### src/rtl/hc_sr04_echo_responder.sv
// hc_sr04_echo_responder: HC-SR04 stand-in that answers a trig pulse with an echo whose width encodes distance_cm.
// Ports: clk, reset_p (sync, active-high), trig (async in), distance_cm (cm to report),
//        echo (registered echo pulse), busy (high outside IDLE), trig_short (1-clk reject strobe),
//        captured_cm (distance latched for the current/last measurement).
module hc_sr04_echo_responder #(
    parameter int unsigned SYS_FREQ    = 100_000_000,
    parameter int unsigned MIN_TRIG_US = 10,
    parameter int unsigned BURST_US    = 200,
    parameter int unsigned MAX_CM      = 400,
    parameter int unsigned TIMEOUT_US  = 38000,
    parameter int unsigned HOLDOFF_US  = 1000
) (
    input  logic       clk,
    input  logic       reset_p,
    input  logic       trig,
    input  logic [8:0] distance_cm,
    output logic       echo,
    output logic       busy,
    output logic       trig_short,
    output logic [8:0] captured_cm
);
    localparam int unsigned DIV = SYS_FREQ / 1_000_000;
    typedef enum logic [2:0] {IDLE, TRIG_HI, BURST, ECHO, HOLDOFF} state_t;
    state_t      state;
    logic [1:0]  sync;
    logic        trig_q;
    logic [31:0] pre;
    logic [15:0] us_cnt, echo_len, cm16, cm58;
    logic        tick, rise, fall, trig_ok, in_range, sat;
    always_comb begin
        tick     = pre == 32'(DIV - 1);
        rise     = sync[1] & ~trig_q;
        fall     = ~sync[1] & trig_q;
        sat      = state == TRIG_HI && us_cnt >= 16'(MIN_TRIG_US);
        // the tick landing on the fall cycle still counts toward the trig width
        trig_ok  = us_cnt >= 16'(MIN_TRIG_US) || (tick && us_cnt == 16'(MIN_TRIG_US - 1));
        cm16     = {7'd0, captured_cm};
        cm58     = (cm16 << 5) + (cm16 << 4) + (cm16 << 3) + (cm16 << 1);
        in_range = captured_cm != 9'd0 && cm16 <= 16'(MAX_CM);
    end
    always_ff @(posedge clk) begin
        if (reset_p) begin
            state       <= IDLE;
            sync        <= '0;
            trig_q      <= 1'b0;
            pre         <= '0;
            us_cnt      <= '0;
            echo_len    <= '0;
            echo        <= 1'b0;
            busy        <= 1'b0;
            trig_short  <= 1'b0;
            captured_cm <= '0;
        end else begin
            sync       <= {sync[0], trig};
            trig_q     <= sync[1];
            trig_short <= 1'b0;
            pre        <= tick ? '0 : pre + 32'd1;
            if (tick && !sat) us_cnt <= us_cnt + 16'd1;
            // every transition restarts the prescaler and us counter so durations count from state entry
            case (state)
                IDLE: if (rise) begin
                    state  <= TRIG_HI;
                    busy   <= 1'b1;
                    pre    <= '0;
                    us_cnt <= '0;
                end
                TRIG_HI: if (fall) begin
                    pre    <= '0;
                    us_cnt <= '0;
                    if (trig_ok) begin
                        captured_cm <= distance_cm;
                        state       <= BURST;
                    end else begin
                        trig_short <= 1'b1;
                        busy       <= 1'b0;
                        state      <= IDLE;
                    end
                end
                BURST: if (tick && us_cnt == 16'(BURST_US - 1)) begin
                    state    <= ECHO;
                    echo     <= 1'b1;
                    echo_len <= in_range ? cm58 : 16'(TIMEOUT_US);
                    pre      <= '0;
                    us_cnt   <= '0;
                end
                ECHO: if (tick && us_cnt == echo_len - 16'd1) begin
                    state  <= HOLDOFF;
                    echo   <= 1'b0;
                    pre    <= '0;
                    us_cnt <= '0;
                end
                HOLDOFF: if (tick && us_cnt == 16'(HOLDOFF_US - 1)) begin
                    state  <= IDLE;
                    busy   <= 1'b0;
                    pre    <= '0;
                    us_cnt <= '0;
                end
                default: state <= IDLE;
            endcase
        end
    end
endmodule
### config.mk
export PLATFORM = asap7
export DESIGN_NAME = hc_sr04_echo_responder
export DESIGN_NICKNAME = d
export VERILOG_FILES = /design/src/rtl/hc_sr04_echo_responder.sv
export SDC_FILE = /design/constraint.sdc
export NUM_CORES = 1
export LEC_CHECK = 0
export ABC_AREA = 1
export BUFFER_PORTS_ARGS = -buffer_cell BUFx2_ASAP7_75t_R
export CORE_MARGIN = 1.2
export CORE_UTILIZATION = 64
export CORNER = TC
export CTS_BUF_LIST = BUFx4_ASAP7_75t_R BUFx8_ASAP7_75t_R
export DETAILED_ROUTE_END_ITERATION = 7
export PLACE_DENSITY = 0.84
export SYNTH_ARGS = -nofsm -noshare
export SYNTH_HDL_FRONTEND = slang
export SYNTH_SLANG_ARGS = --single-unit
### constraint.sdc
# times in ps, capacitances in fF
create_clock -name clk -period 570 [get_ports clk]
set_input_delay 57 -clock clk [delete_from_list [all_inputs] [get_ports clk]]
set_output_delay 57 -clock clk [all_outputs]
set_load 5 [all_outputs]
== Word-level counts from Yosys, hierarchy flattened ==
Cells that the tools add are included.

* Register bits: 82
* Bits of input ports: 12
* Output and inout port bits: 12

* $add $sub $neg: 6
* Order comparisons: 2
* Equal/unequal tests: 15
* Mux-type cells: 31
* Bitwise logic cells: 6
* Reduce and logical (&&, ||, !) cells: 19

{| class="wikitable"
|+ Operator list
! cell !! count
|-
| $mux 32 || 6
|-
| $pmux 32 s5 || 1
|-
| $mux 16 || 7
|-
| $pmux 16 s5 || 1
|-
| $add 32x1->32 const B || 1
|-
| $eq 32x7->1 const B || 1
|-
| $add 15x12->16 || 1
|-
| $add 16x1->16 const B || 1
|-
| $add 16x10->16 || 1
|-
| $eq 16x10->1 const B || 1
|-
| $eq 16x16->1 || 1
|-
| $eq 16x4->1 const B || 1
|-
| $eq 16x8->1 const B || 1
|-
| $ge 16x4->1 const B || 1
|-
| $sub 16x1->16 const B || 1
|-
| $add 14x13->15 || 1
|-
| $mux 3 || 5
|-
| $pmux 3 s5 || 1
|-
| $ne 2x2->1 const B || 6
|-
| $reduce_and 5->1 || 2
|-
| $le 9x9->1 const B || 1
|-
| $reduce_bool 9->1 || 1
|-
| $logic_and 1x1->1 || 7
|-
| $mux 1 || 7
|-
| 16 further kinds || 22
|}

== Logic depth before layout (Yosys ltp) ==
Gate-level depths: netlist of the first run.

* Depth in word-level cells: 7
* Mapped depth: 14
* Gate-level depth less buffers: 13

== Least setup slack after synthesis of the first run ==
OpenSTA, ideal clock, no wires.

* Path type: reg-to-reg
* From: register captured_cm[2]
* To: register echo_len[13]
* Library setup time: 21.6 ps
* Data arrival time: 519.0 ps
* Slack: 29.4 ps
* Stages on the path, launching flop included: 14
* Clock period less this slack: 540.6 ps
* Cell sequence: DFFHQNx1 INVx1 FAx1 FAx1 NAND2x1 INVx1 FAx1 OA211x2 NOR2x1 AO21x1 AO21x1 XOR2x2 NAND2x1 AOI21x1

* Longest elaborated chain between the ends: 4

{| class="wikitable"
|+ Ends and longest elaborated chain
! item !! line !! source
|-
| from (decl) || 20 || <nowiki>output logic [8:0] captured_cm</nowiki>
|-
| from (signal assigned) || 71 || <nowiki>captured_cm <= distance_cm;</nowiki>
|-
| $add 14x13->15 || 38 || <nowiki>cm58 = (cm16 << 5) + (cm16 << 4) + (cm16 << 3) + (cm16 << 1);</nowiki>
|-
| $add 15x12->16 || 38 ||
|-
| $add 16x10->16 || 38 ||
|-
| $mux 16 (*) || 82 || <nowiki>echo_len <= in_range ? cm58 : 16'(TIMEOUT_US);</nowiki>
|-
| to (signal assigned) || 82 ||
|-
| to (decl) || 28 || <nowiki>logic [15:0] us_cnt, echo_len, cm16, cm58;</nowiki>
|}

Every way passes the cells marked *; elsewhere a longest branch is shown, timed or not.
A chain may end at the register's enable or synchronous reset.

== Worst setup path in the final report of the first run ==
* From: register captured_cm[1]
* To: register echo_len[13]

The elaborated chain is that of the path after synthesis.

==> metrics.txt, run 1 <==
worst hold path type=in2reg; Total GRT Usage=~8.7%; worst vdd ir=between 1.5 and 2 mV; status=finished clean; # Post-CTS Setup Buffers=0; Syn Inst Count=700; Fin. Hold Viols=0; Post-CTS Resized=0; Max Slew Vio Count=0; final net count=roughly 740; Sink Count=81; Post-Syn Area=~85 sq um; Die H=around 14 microns; DRT antenna net count=0; #FFs+latches synth=81; Top FF cell, synth=DFFHQNx1; Slew HR=59.5%; Core ar.=roughly 130 sq um; post-synth top area cell=DFFHQNx1; largest net degree at the start of global routing=29; Critical Path End Type=flop; CP required=between 600 and 700 ps; Critical Path Fanout Max=4; Area growth syn-to-layout=4.33%; Post-synth top cells=86 x INVx1, 81 x DFFHQNx1, 78 x NAND2x1, 77 x NOR2x1, 40 x AND3x1; RSZ-0062 raised after global routing=false; clock transition at the registers of the reported paths=approximately 25 ps; vias in the first global route=approximately 5200; first-pass GRT wire length=approximately 2300 microns; DRC viols=0; DR WL M3=approximately 650 microns; worst setup margin=approximately 33 ps; # IOs=24; Post-Route WL=1330 microns; initial core utilization=about 66%; # port buffers=23; synthesized area per cell=0.122 sq um; post-layout util=between 60% and 70%; Netlist cell types=36; post-DR vias/cell=~7; area of the die=194 sq um; max-cap viol count=0; clock buffer count from CTS=9; placed instance count=a little under 800; GP Congestion=between 0.5 and 0.6; TritonCTS clock tree=done; Max Freq=around 1.9 GHz; WL M2=533 microns; DRT Pass-1 Iters=4; Filler cells=between 600 and 700; Multi-input gate area=around 55 sq um; dpl ws=around 36 ps; Clock Latency Late Sink=66 ps; routed via count=approximately 5600; Post-CTS Hold Fix Bufs=0; sequential share of the synthesized area=27.7%; crit share post-route=between 90% and 100%; hpwl dp=about 1100 microns; Min-Delay Path Depth=2; M4 Routed Length=117 microns; Starting DRT DRC Count=around 120; Synth top area share=27.7%; synth warn=1; Setup Skew=5.27 ps; CTS Root Cell=BUFx4; most common cell in the synthesized netlist=INVx1; register area=roughly 24 sq um; Worst R2R Path Depth=13; Crit Path Class=reg2reg; final setup vio count=0; Layout Cells excl Fill=between 700 and 800; FP Rows=42; share of layout cells above drive strength 1=a little under a quarter; Max Buffers Root-to-Sink=2; element type at the critical path start=flop; Leakage=~86 nW; total grt overflow=0; final setup TNS=0 ps; synth top area cells=DFFHQNx1 28%, NAND2x1 8.0%, NOR2x1 7.9%; minimum clock period=around 540 ps; syn_nets=around 730; Async SR Flop Fraction=0%; diodes inserted=0; H-tree levels=3; DR WL/cell=around 1.7 microns; power per cell area=around 4300 nW/um^2; Die X=approximately 14 microns; Tightest Pin Transition=130 ps; CP arrival=a little under 600 ps
per-stage QoR:
| step | power, mW | area [sq um] | hold WS [ps] |
|---|---|---|---|
| detailed placement | 0.282 | 87.1 | 50.4 |
| floorplan | 0.277 | 85.1 | 48.9 |
| global route | 0.390 | 88.8 | 6.07 |
| CTS | 0.381 | 88.8 | 8.56 |
| global placement | 0.281 | 87.1 | 50.1 |
| finish | 0.380 | 88.8 | 9.40 |
critical path, stage by stage, from the launching register on:
cell and delay [ps]:
DFFHQNx1 66, INVx1 42, FAx1 71, FAx1 100, NAND2x1 26, INVx1 21, FAx1 33, OA211x2 38
NOR2x1 13, AO21x1 28, AO21x1 25, XOR2x2 33, NAND2x1 10, AOI21x1 13
sequential cells by signal, summed over array words and instances (netlist names):
register,count
us_cnt,16
trig_short,1
state,3
sync,2
captured_cm,9
echo_len,15
pre,32
busy,1
trig_q,1
echo,1
cell type report:
class | instances | share of cell area (%)
Clock buffer | 12 | 1.54
Clock inverter | 3 | 0.345
Inverter | 90 | 4.50
Multi-Input combinational cell | 503 | 62.1
Sequential cell | 81 | 26.6
Tap cell | 84 | 2.76
Timing Repair Buffer | 26 | 2.18
cells in the final DEF, fill, tap and decap left out, types with 8 or more instances in the layout:
cell,n
INVx1,86
XOR2x2,33
XNOR2x2,11
AND4x1,9
BUFx2,23
NAND3x1,17
DFFHQNx1,81
AND2x2,31
NOR2x2,12
NOR3x1,10
NAND2x1,78
FAx1,15
OA21x2,16
BUFx4,10
OAI21x1,25
AOI21x1,36
NOR2x1,77
OR3x1,27
OR4x1,8
AND3x1,40
AO21x1,32
cells by family (layout without fill, tap and decap cells):
group / count (synthesis) / after routing / synth area share [%]
simple gates: 324 / 324 / 37.3
compound gates: 118 / 118 / 15.2
buf+inv: 116 / 131 / 7.49
flops: 81 / 81 / 27.7
xor+xnor: 46 / 46 / 8.70
fa+ha+maj: 15 / 15 / 3.60
report_power, final:
part,leakage (nW),total (mW),internal (mW),switching [mW]
Clock,2.05,0.105,0.0464,0.0590
Sequential,17.8,0.185,0.177,0.00722
Combinational,66.3,0.0900,0.0289,0.0610
Total,86.2,0.380,0.253,0.127
metal layers:
metal  GRT usage, %  vias up  share of wire [%]
M1                -     2249                  -
M2             21.1     3031                 40
M3             16.9      262                 49
M4             1.86       34                8.8
M5             2.50        0                2.2
M6                0        0                  0
M7                0        -                  0
worst paths after layout:
path | from | end | slack (ps)
max | captured_cm[1]$_SDFFE_PP0P_ | echo_len[13]$_SDFFE_PP0P_ | 33
min | trig | sync[0]$_SDFF_PP0_ | 9
max reg2reg | captured_cm[1]$_SDFFE_PP0P_ | echo_len[13]$_SDFFE_PP0P_ | 33
min reg2reg | sync[0]$_SDFF_PP0_ | sync[1]$_SDFF_PP0_ | 50
(Power assumes the default switching activity.)
==> run 2: changes to the inputs <==
--- a/config.mk
+++ b/config.mk
@@ -7,12 +7,13 @@
 export LEC_CHECK = 0
 export ABC_AREA = 1
 export BUFFER_PORTS_ARGS = -buffer_cell BUFx2_ASAP7_75t_R
+export CORE_ASPECT_RATIO = 1.25
 export CORE_MARGIN = 1.2
-export CORE_UTILIZATION = 64
+export CORE_UTILIZATION = 58
 export CORNER = TC
 export CTS_BUF_LIST = BUFx4_ASAP7_75t_R BUFx8_ASAP7_75t_R
 export DETAILED_ROUTE_END_ITERATION = 7
-export PLACE_DENSITY = 0.84
+export PLACE_DENSITY = 0.81
 export SYNTH_ARGS = -nofsm -noshare
 export SYNTH_HDL_FRONTEND = slang
 export SYNTH_SLANG_ARGS = --single-unit
==> constraint.sdc (replaced) <==
# times in ps, capacitances in fF
create_clock -name clk -period 490 [get_ports clk]
set_input_delay 49 -clock clk [delete_from_list [all_inputs] [get_ports clk]]
set_output_delay 49 -clock clk [all_outputs]
set_load 5 [all_outputs]
==> metrics.txt, run 2 (synthesized netlist as in run 1, its figures left out) <==
status=finished clean (unchanged); worst setup margin=10.4 ps (was 32.5 ps); area of the die=211 sq um (was 194 sq um); Die X=13.2 microns (was 13.9 microns); crit-path leading delay family=adder cells (unchanged); # IOs=24 (unchanged); max reg flops=32 (unchanged); commonest non-fill, non-tap cell in the layout=INVx1 (unchanged); clock buffer count from CTS=9 (unchanged); Worst R2R Path Depth=13 (unchanged); dpl ws=-5.11 ps (was 35.8 ps); TritonCTS clock tree=done (unchanged); Starting DRT DRC Count=75 (was 124); diodes inserted=0 (unchanged); initial core utilization=59.9% (was 65.6%); Max Slew Vio Count=0 (unchanged); routed via count=5563 (was 5576); Clock Latency Late Sink=67 ps (was 66 ps); # port buffers=23 (unchanged); CTS Root Cell=BUFx4 (unchanged); largest net degree at the start of global routing=23 (was 29); Overall Power=0.435 mW (was 0.380 mW); Filler cells=775 (was 661); WHS=11.5 ps (was 9.40 ps); Critical Path Fanout Max=4 (unchanged); worst hold path type=in2reg (unchanged); DRT antenna net count=0 (unchanged); Fin. Hold Viols=0 (unchanged); Setup crit start=captured_cm[2]$_SDFFE_PP0P_ (was captured_cm[1]$_SDFFE_PP0P_); total grt overflow=0 (unchanged); Critical Path End Type=flop (unchanged); Area growth syn-to-layout=6.42% (was 4.33%); Max Buffers Root-to-Sink=2 (unchanged); Min-Delay Path Depth=4 (was 2); slowest CP cell=FAx1 (unchanged); Die H=15.9 microns (was 13.9 microns); H-tree levels=3 (unchanged); Leakage=89.5 nW (was 86.2 nW); CP arrival=534 ps (was 586 ps); Slew HR=65.7% (was 59.5%); Total GRT Usage=8.62% (was 8.72%); hold wc startpoint=distance_cm[6] (was trig); vias in the first global route=5419 (was 5155); r2r startpoint=captured_cm[2]$_SDFFE_PP0P_ (was captured_cm[1]$_SDFFE_PP0P_); post-DR vias/cell=6.71 (was 6.98); first-pass GRT wire length=2420 microns (was 2270 microns); DRC viols=0 (unchanged); most numerous cell on the critical path=FAx1 (unchanged); Post-Route WL=1440 microns (was 1330 microns); final setup vio count=0 (unchanged); Sink Count=81 (unchanged); DRT Pass-1 Iters=3 (was 4); worst path buffer plus inverter count=2 (unchanged); Setup Skew=6.06 ps (was 5.27 ps); Crit Path Class=reg2reg (unchanged); crit share post-route=97.9% (was 94.3%); Cell Chain, Critical Path=INVx4 -> FAx1 -> FAx1 -> NAND2x1 -> INVx2 -> FAx1 -> OA211x2 -> NOR2x1 -> AO21x1 -> AO21x1 -> XOR2x2 -> NAND2x1 -> AOI21x1 (was INVx1 -> FAx1 -> FAx1 -> NAND2x1 -> INVx1 -> FAx1 -> OA211x2 -> NOR2x1 -> AO21x1 -> AO21x1 -> XOR2x2 -> NAND2x1 -> AOI21x1); FP Rows=49 (was 42); hpwl dp=1170 microns (was 1080 microns); final net count=754 (was 738); worst vdd ir=2.28 mV (was 1.84 mV); Stages on worst setup path=13 (unchanged); Max Freq=2.08 GHz (was 1.86 GHz); minimum clock period=480 ps (was 537 ps); post-layout util=63.7% (was 68.4%); commonest cells after routing, fill and taps aside=81 x INVx1, 80 x DFFHQNx1, 78 x NAND2x1 (was 86 x INVx1, 81 x DFFHQNx1, 78 x NAND2x1); max-cap viol count=0 (unchanged); Worst path max stage delay=84 ps (was 100 ps); CP required=544 ps (was 619 ps); Tightest Pin Transition=110 ps (was 130 ps); GP Congestion=0.598 (was 0.597); DR WL/cell=1.74 microns (was 1.67 microns); Core ar.=142 sq um (was 130 sq um); element type at the critical path start=flop (unchanged); clock transition at the registers of the reported paths=29 ps (was 25 ps); share of layout cells above drive strength 1=25.3% (was 22.8%); Top Registers=pre (32), us_cnt (16), echo_len (15) (unchanged); power per cell area=4800 nW/um^2 (was 4280 nW/um^2); Largest Register=pre (unchanged)
-- run 2: changes by cell type in the layout (fill, tap and decap cells not counted), moves of 2 or more --
cell   previous run  this run
BUFx3             3        17
INVx1            86        81
INVx2             4         7
INVx4             1         3
BUFx8             2         0
INVx3             0         3
-- run 2: repair_timing --
| action | CTS | global route |
|---|---|---|
| setup endpoints to repair | 1 | 1 |
| resized for setup | 0 | 0 |
| setup buffers | 1 | 5 |
| pin swaps | 1 | 5 |
| hold endpoints to repair | 1 | 0 |
| hold buffers | 1 | 0 |
-- run 2: per-stage QoR --
| step | std cells | area, sq um | setup TNS (ps) |
|---|---|---|---|
| 2_1_floorplan | 700 | 85.3 | -4.71 |
| 3_3_place_gp | 807 | 88.5 | 0 |
| 3_5_place_dp | 807 | 88.5 | -5.11 |
| 4_1_cts | 824 | 90.1 | 0 |
| 5_1_grt | 829 | 90.6 | -6.28 |
| 6_report | 829 | 90.6 | 0 |
-- run 2: area by class of cell --
class                   instances  area (sq um)  area share (%)
flip-flops and latches         81          23.6            26.1
multi-input cells             503          55.1            60.9
clock buffers                   9         0.919            1.01
inverters                      90          4.13            4.55
clock inverters                 6         0.539           0.596
repair buffers                 42          3.38            3.73
well taps                      98          2.86            3.15
-- run 2: path summary, 6_finish.rpt --
path | endpoint | slack (ps)
worst max-delay path | echo_len[13]$_SDFFE_PP0P_ | 10
worst min register to register | sync[1]$_SDFF_PP0_ | 50
worst min-delay path | captured_cm[6]$_SDFFE_PP0P_ | 11
worst max register to register | echo_len[13]$_SDFFE_PP0P_ | 10
-- run 2: routing by layer --
layer / track usage [%] / vias to the layer above / routed length, microns
M5: 2.14 / 0 / 32
M7: 0 / - / 0
M2: 17.3 / 3068 / 521
M6: 0 / 0 / 0
M4: 1.89 / 34 / 78
M3: 20.0 / 181 / 806
M1: - / 2280 / -
-- run 2: power breakdown --
part	leakage, nW	total [mW]	internal [mW]	switching, mW
combinational	69.9	0.108	0.0351	0.0724
clock	1.71	0.113	0.0394	0.0734
sequential	17.8	0.214	0.206	0.00823
total	89.5	0.435	0.281	0.154
-- run 2: worst register-to-register path, stage delays in order, from the launching register on --
cell and delay, ps:
DFFHQNx2 71, INVx4 18, FAx1 65, FAx1 84
NAND2x1 29, INVx2 16, FAx1 29, OA211x2 37
NOR2x1 14, AO21x1 27, AO21x1 23, XOR2x2 33
NAND2x1 10, AOI21x1 12
